==> src/rtl/frame_buffer_writer_pkg.sv <==
// frame_buffer_writer_pkg: shared image geometry, pixel/address widths and the writer FSM encoding.
// Shared with the display address generator and the image ROM/RAM wrapper.
package frame_buffer_writer_pkg;
  localparam int IMG_W  = 160;
  localparam int IMG_H  = 120;
  localparam int PIX_W  = 8;
  localparam int ADDR_W = 15;
  typedef logic [1:0] fsm_state_t;
  localparam fsm_state_t ST_IDLE      = 2'd0;
  localparam fsm_state_t ST_WRITE     = 2'd1;
  localparam fsm_state_t ST_WAIT_SWAP = 2'd2;
endpackage

==> src/rtl/frame_buffer_writer_addr_counter.sv <==
// frame_addr_counter: x/y raster position plus linear address of the next pixel to be written.
// Ports: clk, reset_n (async active-low); clr zeroes the position, inc advances it (clr+inc gives position 1);
//        addr is the current linear address, last flags x=COLS-1,y=ROWS-1.
module frame_addr_counter #(
  parameter int COLS = frame_buffer_writer_pkg::IMG_W,
  parameter int ROWS = frame_buffer_writer_pkg::IMG_H,
  parameter int AW   = frame_buffer_writer_pkg::ADDR_W
) (
  input  logic          clk,
  input  logic          reset_n,
  input  logic          clr,
  input  logic          inc,
  output logic [AW-1:0] addr,
  output logic          last
);
  localparam int XW = $clog2(COLS);
  localparam int YW = $clog2(ROWS);
  logic [XW-1:0] x, bx, nx;
  logic [YW-1:0] y, by, ny;
  logic [AW-1:0] ba, na;
  logic          x_end;
  // Clear is applied before the increment so a restart can land directly on position 1.
  always_comb begin
    bx    = clr ? '0 : x;
    by    = clr ? '0 : y;
    ba    = clr ? '0 : addr;
    x_end = bx == XW'(COLS - 1);
    nx    = !inc ? bx : x_end ? '0 : bx + 1'b1;
    ny    = inc && x_end ? by + 1'b1 : by;
    na    = inc ? ba + 1'b1 : ba;
  end
  always_ff @(posedge clk or negedge reset_n)
    if (!reset_n) begin
      x    <= '0;
      y    <= '0;
      addr <= '0;
    end else begin
      x    <= nx;
      y    <= ny;
      addr <= na;
    end
  assign last = x == XW'(COLS - 1) && y == YW'(ROWS - 1);
endmodule

==> src/rtl/frame_buffer_writer.sv <==
// frame_buffer_writer: streams grayscale pixels into one bank of a double-buffered frame store,
// swapping banks with the display during vertical blanking.
// Ports: clk, reset_n (async active-low); s_pixel/s_valid/s_sof/s_ready pixel stream in;
//        vblank from display; wr_en/wr_addr/wr_data registered write port; wr_bank/disp_bank bank select;
//        frame_done, err_sof one-cycle pulses aligned with the corresponding write.
module frame_buffer_writer #(
  parameter int IMG_W  = frame_buffer_writer_pkg::IMG_W,
  parameter int IMG_H  = frame_buffer_writer_pkg::IMG_H,
  parameter int PIX_W  = frame_buffer_writer_pkg::PIX_W,
  parameter int ADDR_W = frame_buffer_writer_pkg::ADDR_W
) (
  input  logic              clk,
  input  logic              reset_n,
  input  logic [PIX_W-1:0]  s_pixel,
  input  logic              s_valid,
  input  logic              s_sof,
  output logic              s_ready,
  input  logic              vblank,
  output logic              wr_en,
  output logic [ADDR_W-1:0] wr_addr,
  output logic [PIX_W-1:0]  wr_data,
  output logic              wr_bank,
  output logic              disp_bank,
  output logic              frame_done,
  output logic              err_sof
);
  import frame_buffer_writer_pkg::*;
  fsm_state_t        state, state_n;
  logic [ADDR_W-1:0] cnt_addr;
  logic              cnt_last, xfer, restart, wr, fin, swap;
  assign s_ready = state != ST_WAIT_SWAP;
  assign xfer    = s_valid & s_ready;
  // Any accepted sof restarts the frame at address 0, whether idle or mid-frame.
  assign restart = xfer & s_sof;
  assign wr      = restart | (xfer & state == ST_WRITE);
  assign fin     = wr & !restart & cnt_last;
  assign swap    = state == ST_WAIT_SWAP & vblank;
  always_comb
    state_n = swap ? ST_IDLE : fin ? ST_WAIT_SWAP : restart ? ST_WRITE : state;
  frame_addr_counter #(
    .COLS (IMG_W),
    .ROWS (IMG_H),
    .AW   (ADDR_W)
  ) u_cnt (
    .clk     (clk),
    .reset_n (reset_n),
    .clr     (restart | fin),
    .inc     (wr & !fin),
    .addr    (cnt_addr),
    .last    (cnt_last)
  );
  always_ff @(posedge clk or negedge reset_n)
    if (!reset_n) begin
      state      <= ST_IDLE;
      wr_en      <= 1'b0;
      wr_addr    <= '0;
      wr_data    <= '0;
      wr_bank    <= 1'b0;
      disp_bank  <= 1'b1;
      frame_done <= 1'b0;
      err_sof    <= 1'b0;
    end else begin
      state      <= state_n;
      wr_en      <= wr;
      frame_done <= fin;
      err_sof    <= restart & state == ST_WRITE;
      if (wr) begin
        wr_addr <= restart ? '0 : cnt_addr;
        wr_data <= s_pixel;
      end
      if (swap) begin
        disp_bank <= wr_bank;
        wr_bank   <= ~wr_bank;
      end
    end
endmodule

==> config.mk <==
export PLATFORM = asap7
export DESIGN_NAME = frame_buffer_writer
export DESIGN_NICKNAME = d
export VERILOG_FILES = /design/src/rtl/frame_buffer_writer_pkg.sv /design/src/rtl/frame_buffer_writer_addr_counter.sv /design/src/rtl/frame_buffer_writer.sv
export SDC_FILE = /design/constraint.sdc
export NUM_CORES = 1
export LEC_CHECK = 0
export BUFFER_PORTS_ARGS = -buffer_cell BUFx2_ASAP7_75t_R
export CAP_MARGIN = 40
export CORE_UTILIZATION = 53
export CORNER = BC
export CTS_CLUSTER_SIZE = 20
export DETAILED_ROUTE_END_ITERATION = 16
export GPL_TIMING_DRIVEN = 0
export HOLD_SLACK_MARGIN = 15.0
export PLACE_DENSITY = 0.78
export SETUP_SLACK_MARGIN = 50.0
export SLEW_MARGIN = 20
export SYNTH_ARGS = -nofsm -noshare
export SYNTH_HDL_FRONTEND = slang
export SYNTH_HIERARCHICAL = 1
export SYNTH_MINIMUM_KEEP_SIZE = 0
export SYNTH_SLANG_ARGS = --single-unit
export TNS_END_PERCENT = 5
==> constraint.sdc <==
# times in ps, capacitances in fF
create_clock -name clk -period 285 [get_ports clk]
set_input_delay 42.75 -clock clk [delete_from_list [all_inputs] [get_ports clk]]
set_output_delay 42.75 -clock clk [all_outputs]
set_load 10 [all_outputs]
==> reports/metrics.csv, run 1 <==
stage,metric,value,unit
run_status,outcome,"complete, no violations",
global_routing,first-pass GRT wire length,1340,um
floorplan,Initial Util,0.554,
cts,Skew-Pair Late Insertion Delay,45,ps
cells_and_area,most frequent cells in the layout,"BUFx2 (60), DFFASRHQNx1 (60), TIEHIx1 (60)",
drt,Wirelength per Cell,1.67,um
drt,Final ANT Viol Nets,0,
cells_and_area,post-layout utilization of the core,0.707,
place,DP Area,53.5,um^2
pwr,Logic pwr share,0.219,
drt,total wire length,840,um
global_routing,routing usage on M4,0.0236,
drt,Vias,3238,
cts,clk root buf,BUFx2,
pwr,Pwr Total,0.000621,W
pwr,Pint,0.000409,W
pwr,Worst VDD drop,0.00300,V
global_routing,GRT Total Usage,0.0834,
floorplan,CORE AREA,81.8,um^2
critical_path,CP Max Fanout,7,
floorplan,row cnt,33,
cts,cts bufs inserted,9,
sta,"Slew Viols, Final",0,
pwr,Pwr per Cell Area,10700,nW/um^2
floorplan,die area,127,um^2
critical_path,"Max stage delay cell, worst path",DFFASRHQNx1,
drt,post-detailed-route via-to-cell ratio,6.44,
floorplan,Die Wd,11.2,um
pwr,P_sw,0.000212,W
critical_path,CP startpoint kind,register,
cells_and_area,final instance area,57.8,um^2
cells_and_area,P&R area growth vs syn,27.5,%
sta,fmax,3510,MHz
synth,YS warnings,33,
cells_and_area,Final #Nets,445,
sta,fin crit share,1.00,
critical_path,CP cell instances,INVx1 > AND4x2 > AND5x2 > AO21x1 > AO21x1 > AND2x2 > BUFx6f > OR4x1 > BUFx3 > OR2x2 > OR4x1 > XNOR2x2,
cts,clk sinks,60,
cells_and_area,share of layout cells above drive strength 1,0.382,
pwr,Clock Power Share,0.415,
critical_path,kind of critical path,register to register,
global_routing,M3 Use GR,0.167,
critical_path,critical path arrival,320,ps
sta,RSZ-0062 raised after global routing,yes,
place,dpl hpwl,590,um
cts,"Reg clk slew, reported paths",24,ps
global_routing,number of global-route vias before repair,2919,
global_routing,GRT M2 Usage,0.186,
cts,htree depth,3,
global_routing,GR peak layer,M2,
synth,"Avg Cell Area, Syn",0.152,um^2
sta,slew margin rel.,0.867,
synth,Mapped Cells,298,
critical_path,Critical Path RT,320,ps
drt,wl on M2,317,um
critical_path,critical path's largest stage delay,51,ps
cts,clk buf depth,2,
run,max cap viols,0,
min_path,hold crit path type,input pin to register,
floorplan,Die Span Y,11.2,um
cts,CTS tree,done,
synth,count of state elements after synthesis,60,
sta,setup violators final,0,
pwr,Lkg Pwr,29.5,nW
critical_path,Critical Path Sink Type,register,
global_routing,total gr overflow,0,
drt,M3 wire length,403,um
floorplan,# IOs,42,
sta,fin crit period,285,ps
sta,Final Hold Fails,0,
pwr,switch share,0.341,
drt,M4 routed WL,82,um
synth,Yosys cell types,36,
sta,Layout Skew,3.60,ps
place,Port Buffer Count,39,
synth,cell area after synthesis,45.3,um^2
pwr,Reg power frac,0.366,
cells_and_area,Antenna diodes,0,
synth,"Seq/Total Area, Yosys",0.502,
drt,Detailed Routing Iterations Pass 1,4,
global_routing,largest net degree at the start of global routing,27,
drt,DRT iter0 DRCs,82,
place,Placer Congestion,0.539,
cells_and_area,fillcell total,413,
drt,drt drc,0,
sta,Worst-Margin Slew,42.7,ps
==> final timing paths <==
| kind | start | endpoint | slack (ps) | cells past startpoint |
|---|---|---|---|---|
| worst max-delay path | u_cnt/x[7] | u_cnt/addr[13] | 0.002 | 12 |
| worst min-delay path | s_pixel[0] | wr_data[0] | 18 | 3 |
| worst max register to register | u_cnt/x[7] | u_cnt/addr[13] | 0.002 | 12 |
| worst min register to register | u_cnt/addr[14] | u_cnt/addr[14] | 47 | 2 |
| max in group asynchronous | reset_n | disp_bank | 201 | 5 |
| min in group asynchronous | reset_n | u_cnt/addr[8] | 28 | 4 |
==> worst max-delay path, delay by kind of cell, from the launching register on <==
| family | cells | cell delay, ps |
|---|---|---|
| flip-flops | 1 | 51 |
| AND/OR/NAND/NOR | 6 | 127 |
| AO/OA/AOI/OAI | 2 | 32 |
| buffers and inverters | 3 | 41 |
| XOR/XNOR | 1 | 21 |
==> stage by stage <==
stage               TNS (ps)  setup WS, ps  hold WS, ps  std cells
floorplan                  0          3.25         17.0        356
global placement        -104         -8.95         46.3        461
detailed placement      -170         -13.1         46.6        463
CTS                        0          1.55         15.5        496
global route           -18.8         -4.04         15.0        503
finish                     0       0.00172         17.8        503
==> synthesized netlist by cell type, drive strengths merged <==
cell / instances / area share
NOR2: 20 / 0.039
AO32: 2 / 0.0051
INV: 59 / 0.058
OR5: 8 / 0.021
AO22: 15 / 0.047
NAND2: 7 / 0.015
NAND3: 1 / 0.0035
NOR3: 2 / 0.0071
AO31: 3 / 0.015
OR2: 8 / 0.015
AO21: 16 / 0.033
OA211: 2 / 0.0051
XNOR2: 17 / 0.060
OA33: 1 / 0.0032
OR3: 12 / 0.023
DFFASRHQN: 60 / 0.50
OA21: 4 / 0.0090
BUF: 13 / 0.036
AND2: 7 / 0.014
XOR2: 2 / 0.0071
AND3: 20 / 0.039
OR4: 8 / 0.018
MAJ: 1 / 0.0032
OAI21: 2 / 0.0051
AND4: 3 / 0.0071
AND5: 3 / 0.0077
TIEHI: 2 / 0.0019
==> registers in the layout (all words and copies together), names as in the netlist <==
register	flops
u_cnt/addr	15
wr_addr	15
u_cnt/x	8
wr_data	8
u_cnt/y	7
state	2
disp_bank	1
err_sof	1
frame_done	1
wr_bank	1
wr_en	1
==> metal layers <==
layer  vias to the layer above  part of all wire
M4                          40             0.098
M7                           -                 0
M1                        1192                 -
M6                           0                 0
M5                           0             0.042
M2                        1783              0.38
M3                         223              0.48
==> what timing repair did <==
item                                    CTS  global route
setup buffers                            12             2
hold buffers                              5             5
pin swaps                                 5            25
hold endpoints to repair                 17             6
endpoints found under the setup margin   30            30
resized for setup                         8             2
==> final cells by class <==
type,count,area (um^2),area share
Sequential cell,60,22.7,0.394
Multi-Input combinational cell,164,18.8,0.325
Inverter,59,2.65,0.0459
Tie cell,60,2.62,0.0454
Buffer,13,1.81,0.0313
Tap cell,66,1.92,0.0333
Timing Repair Buffer,65,5.44,0.0941
Clock inverter,2,0.146,0.00252
Clock buffer,14,1.65,0.0285
==> cell families (layout without fill, tap and decap cells) <==
group                    count (synthesis)  count (layout)  share of synthesized area
buffers and inverters                   72             153                     0.0939
AO/OA/AOI/OAI                           45              45                      0.124
AND/OR/NAND/NOR                         99              99                      0.208
XOR/XNOR                                19              19                     0.0675
flip-flops                              60              60                      0.502
adder cells (fa/ha/maj)                  1               1                    0.00322
other                                    2              60                    0.00193
==> power groups by stage <==
stage	Sequential, W	Combinational [W]	Clock [W]
after floorplan	0.000235	0.0000930	0
after detailed placement	0.000237	0.000120	0
after global placement	0.000236	0.000116	0
after CTS	0.000227	0.000134	0.000258
after global routing	0.000228	0.000141	0.000269
final	0.000227	0.000136	0.000258
Note: power is estimated with default switching activity, not from simulation.
==> run 2: changes to the inputs <==
CAP_MARGIN = 20   (was 40)
CORE_ASPECT_RATIO = 1.25   (was unset)
GPL_TIMING_DRIVEN = unset   (was 0)
==> reports/metrics.csv, run 2 (synthesis results as in run 1) <==
stage,metric,value,unit
run_status,outcome,"complete, no violations",
floorplan,die area,127,um^2
cts,"Reg clk slew, reported paths",22,ps
global_routing,GRT Total Usage,0.0863,
cts,cts bufs inserted,9,
drt,wl on M2,311,um
cts,htree depth,3,
critical_path,critical path arrival,305,ps
critical_path,kind of critical path,register to register,
cells_and_area,share of layout cells above drive strength 1,0.379,
critical_path,CP startpoint kind,register,
drt,Vias,3215,
place,dpl hpwl,567,um
cells_and_area,P&R area growth vs syn,25.2,%
critical_path,"Max stage delay cell, worst path",DFFASRHQNx1,
critical_path,r2r setup slk,12,ps
drt,Final ANT Viol Nets,0,
min_path,Hold Crit Depth,3,
drt,Detailed Routing Iterations Pass 1,2,
cells_and_area,most frequent cells in the layout,"DFFASRHQNx1 (60), TIEHIx1 (60), BUFx2 (58)",
critical_path,worst reg2reg path depth,11,
floorplan,CORE AREA,82.0,um^2
sta,RSZ-0062 raised after global routing,yes,
place,Placer Congestion,0.549,
cts,clk buf depth,2,
floorplan,Die Wd,10.3,um
cts,CTS tree,done,
drt,DRT iter0 DRCs,59,
floorplan,Initial Util,0.553,
critical_path,critical path's largest stage delay,46,ps
cells_and_area,Antenna diodes,0,
cts,clk root buf,BUFx2,
critical_path,Critical Path Sink Type,register,
sta,Worst-Margin Slew,152,ps
drt,total wire length,837,um
critical_path,Critical Path RT,317,ps
sta,fmax,3670,MHz
drt,Wirelength per Cell,1.65,um
sta,Final WS setup,12.2,ps
drt,M4 routed WL,73,um
cells_and_area,final instance area,56.7,um^2
critical_path,number of cells on the critical path,11,
sta,slew margin rel.,0.525,
sta,"Slew Viols, Final",0,
sta,Final Hold Fails,0,
critical_path,CP cell instances,OR2x2 > OR3x1 > INVx1 > AND5x2 > AO21x1 > AO21x1 > AND2x4 > OR4x1 > OR5x1 > OR3x1 > XNOR2x2,
place,Inst Count DP,475,
cts,clk sinks,60,
cells_and_area,Final Non-Filler Cells,507,
floorplan,row cnt,37,
cells_and_area,Final #Nets,441,
pwr,Worst VDD drop,0.00391,V
pwr,Lkg Pwr,27.8,nW
min_path,hold crit path type,input pin to register,
sta,setup violators final,0,
global_routing,first-pass GRT wire length,1420,um
sta,Layout Skew,4.37,ps
run,max cap viols,0,
place,pre-CTS WS,3.04,ps
critical_path,cell family contributing the most delay on the critical path,simple AND/OR/NAND/NOR gates,
global_routing,largest net degree at the start of global routing,44,
sta,fin crit share,0.957,
sta,fin crit period,273,ps
place,Port Buffer Count,41,
floorplan,# IOs,42,
cells_and_area,biggest regs,"u_cnt/addr x15, wr_addr x15",
drt,M3 wire length,416,um
place,DP Area,53.1,um^2
drt,drt drc,0,
sta,Fin Setup TNS,0,ps
critical_path,CP Max Fanout,7,
global_routing,number of global-route vias before repair,3020,
drt,post-detailed-route via-to-cell ratio,6.34,
cells_and_area,fillcell total,419,
cts,Skew-Pair Late Insertion Delay,46,ps
pwr,Pwr per Cell Area,10700,nW/um^2
global_routing,total gr overflow,0,
critical_path,buffers and inverters on the worst path,1,
floorplan,Die Span Y,12.3,um
run 2: cell types whose count changed in the layout (fill, tap and decap cells not counted):
| cell | delta |
|---|---|
| BUFx12f | -3 |
| BUFx16f | -1 |
| AND2x2 | -1 |
| BUFx6f | -5 |
| BUFx12 | +1 |
| OR5x2 | +1 |
| BUFx3 | +7 |
| BUFx8 | -2 |
| AND2x4 | +1 |
| INVx1 | -1 |
| INVx3 | -1 |
| BUFx2 | -2 |
| INVx2 | +2 |
run 2: repair_timing:
item	in CTS	in global routing
resized for setup	4	2
setup endpoints to repair	30	30
endpoints found under the hold margin	2	5
hold buffers	2	5
setup buffers	7	1
pin swaps	8	2
gates cloned	1	0
run 2: metal layers:
layer | GRT usage | share of wire | vias up
M1 | - | - | 1188
M2 | 0.193 | 0.37 | 1757
M3 | 0.173 | 0.50 | 236
M4 | 0.0181 | 0.087 | 34
M5 | 0.0404 | 0.043 | 0
M6 | 0 | 0 | 0
M7 | 0 | 0 | -
run 2: area by class of cell:
class                   count  area, um^2  share of cell area
well taps                  74        2.16              0.0380
flip-flops and latches     60        22.7               0.401
inverters                  59        2.65              0.0468
clock buffers              14        1.60              0.0283
repair buffers             73        5.80               0.102
clock inverters             2       0.146             0.00257
tie cells                  60        2.62              0.0463
multi-input cells         165        19.0               0.335
run 2: worst paths after layout:
kind / endpoint / startpoint
worst max-delay path: u_cnt/addr[12] / u_cnt/y[4]
min in group asynchronous: wr_addr[9] / reset_n
worst min register to register: u_cnt/addr[14] / u_cnt/addr[14]
max in group asynchronous: wr_addr[14] / reset_n
worst max register to register: u_cnt/addr[12] / u_cnt/y[4]
worst min-delay path: wr_data[2] / s_pixel[2]
run 2: metrics by stage:
| step | total power (W) | util | hold WS, ps |
|---|---|---|---|
| 2_1_floorplan | 0.000328 | - | 17.0 |
| 3_3_place_gp | 0.000352 | 0.648 | 47.9 |
| 3_5_place_dp | 0.000354 | 0.648 | 47.8 |
| 4_1_cts | 0.000608 | 0.684 | 15.2 |
| 5_1_grt | 0.000627 | 0.692 | 15.4 |
| 6_report | 0.000609 | 0.692 | 18.6 |
run 2: worst min-delay path, stage by stage:
cell and delay (ps):
BUFx2 11, AND3x1 11, AO21x2 14
run 2: report_power, final:
part	internal, W	leakage [nW]	switching [W]	total, W
sequential	0.000217	6.28	0.0000109	0.000228
combinational	0.0000466	20.1	0.0000817	0.000128
clock	0.000136	1.37	0.000117	0.000253
total	0.000400	27.8	0.000210	0.000609
==> run 3: changes to the inputs <==
--- a/config.mk
+++ b/config.mk
@@ -15,4 +15,5 @@
 export HOLD_SLACK_MARGIN = 15.0
 export PLACE_DENSITY = 0.78
+export REMOVE_ABC_BUFFERS = 1
 export SETUP_SLACK_MARGIN = 50.0
 export SLEW_MARGIN = 20
==> constraint.sdc (replaced) <==
# times in ps, capacitances in fF
create_clock -name clk -period 285 [get_ports clk]
set_input_delay 42.75 -clock clk [delete_from_list [all_inputs] [get_ports clk]]
set_output_delay 42.75 -clock clk [all_outputs]
set_load 0.5 [all_outputs]
==> reports/metrics.csv, run 3 (synthesis results as in run 1) <==
stage,metric,value,unit
drt,DRT iter0 DRCs,69,
place,Port Buffer Count,41,
critical_path,critical path arrival,303,ps
cts,htree depth,3,
sta,fin crit period,271,ps
cts,clk sinks,60,
critical_path,worst r2r src,u_cnt/y[5],
pwr,Pwr Total,0.000578,W
min_path,hold crit path type,input pin to async pin,
sta,Worst-Margin Slew,140,ps
cells_and_area,share of layout cells above drive strength 1,0.373,
place,Placer Congestion,0.517,
critical_path,kind of critical path,register to register,
sta,Final Hold Fails,0,
place,dpl hpwl,565,um
sta,"Slew Viols, Final",0,
cells_and_area,Final #Nets,442,
critical_path,CP startpoint kind,register,
cts,clk root buf,BUFx2,
pwr,Pwr per Cell Area,10200,nW/um^2
floorplan,Die Span Y,12.3,um
cells_and_area,P&R area growth vs syn,25.4,%
cells_and_area,register area,22.7,um^2
sta,setup violators final,0,
sta,fin crit share,0.952,
drt,Detailed Routing Iterations Pass 1,3,
critical_path,r2r setup slk,14,ps
cts,CTS tree,done,
sta,RSZ-0062 raised after global routing,yes,
run_status,outcome,"complete, no violations",
run,max cap viols,0,
floorplan,Die Wd,10.3,um
drt,Wirelength per Cell,1.58,um
cts,"Reg clk slew, reported paths",23,ps
cells_and_area,biggest regs,"u_cnt/addr x15, wr_addr x15",
critical_path,CP Max Fanout,7,
cells_and_area,most frequent cells in the layout,"DFFASRHQNx1 (60), TIEHIx1 (60), INVx1 (57)",
cells_and_area,Antenna diodes,0,
sta,Layout Skew,3.68,ps
cts,clk buf depth,2,
floorplan,# IOs,42,
global_routing,first-pass GRT wire length,1310,um
sta,fmax,3690,MHz
floorplan,row cnt,37,
drt,Vias,3126,
sta,Final WS setup,13.7,ps
floorplan,Initial Util,0.553,
critical_path,Critical Path RT,316,ps
global_routing,largest net degree at the start of global routing,37,
global_routing,number of global-route vias before repair,2876,
floorplan,die area,127,um^2
pwr,Worst VDD drop,0.00345,V
global_routing,GRT Total Usage,0.0794,
drt,drt drc,0,
pwr,Lkg Pwr,28.3,nW
cells_and_area,area of the multi-input gates,18.9,um^2
critical_path,reg2reg end,u_cnt/addr[13],
global_routing,total gr overflow,0,
floorplan,CORE AREA,82.0,um^2
cts,Skew-Pair Late Insertion Delay,45,ps
drt,post-detailed-route via-to-cell ratio,6.15,
drt,total wire length,805,um
place,pre-CTS WS,0.688,ps
cts,cts bufs inserted,9,
cells_and_area,fillcell total,410,
critical_path,worst reg2reg path depth,11,
drt,Final ANT Viol Nets,0,
sta,slew margin rel.,0.562,
critical_path,Critical Path Sink Type,register,
## run 3: changes by cell type in the layout (fill, tap and decap cells not counted), sizes merged
| cell | delta |
|---|---|
| BUF | +1 |
## run 3: where the power goes
group	internal (W)	total, W	leakage, nW	switching [W]
sequential	0.000217	0.000228	6.28	0.0000109
combinational	0.0000451	0.0000985	20.7	0.0000534
clock	0.000136	0.000252	1.37	0.000116
## run 3: worst max-delay path, cell delays in order, from the launching register on
cell         delay (ps)
DFFASRHQNx1          45
OR2x2                18
OR3x1                12
INVx1                 6
AND5x2               17
AO21x1               15
AO21x1               16
AND2x4               18
BUFx3                18
OR5x2                42
OR4x1                28
XNOR2x2              21
## run 3: stage by stage
step	cell area (um^2)	TNS, ps	hold slack [ps]	util	std cells
2_1_floorplan	46.2	-671	17.0	-	343
3_3_place_gp	53.3	0	46.2	0.650	479
3_5_place_dp	53.3	0	46.9	0.650	479
4_1_cts	56.4	0	15.8	0.688	503
5_1_grt	56.8	0	14.8	0.693	508
6_report	56.8	0	13.9	0.693	508
## run 3: per-layer routing
layer | track usage | vias to the layer above | routed length (um)
M5 | 0.0368 | 0 | 35
M2 | 0.166 | 1721 | 288
M6 | 0 | 0 | 0
M4 | 0.0190 | 37 | 63
M1 | - | 1190 | -
M7 | 0 | - | 0
M3 | 0.168 | 178 | 418
## run 3: repair_timing
action	CTS	global route
hold endpoints to repair	1	3
gates resized for setup	7	1
endpoints found under the setup margin	30	30
cloned	1	0
hold buffers	1	3
setup buffers	6	2
pin swaps	9	2
## run 3: layout make-up
type | instances | area share
clock buffers | 14 | 0.0282
well taps | 74 | 0.0380
tie cells | 60 | 0.0462
inverters | 59 | 0.0464
flip-flops and latches | 60 | 0.400
repair buffers | 74 | 0.105
multi-input cells | 165 | 0.333
clock inverters | 2 | 0.00257
## run 3: worst max-delay path by stage
stage | start | end | slack [ps] | cells after the start
floorplan | u_cnt/x[4] | u_cnt/addr[5] | -46 | 10
global placement | u_cnt/y[4] | u_cnt/x[6] | 5 | 11
detailed placement | u_cnt/y[5] | u_cnt/x[6] | 0.7 | 11
CTS | u_cnt/y[4] | u_cnt/addr[12] | 14 | 11
global route | u_cnt/y[5] | u_cnt/x[6] | 9 | 12
finish | u_cnt/y[5] | u_cnt/addr[13] | 14 | 11
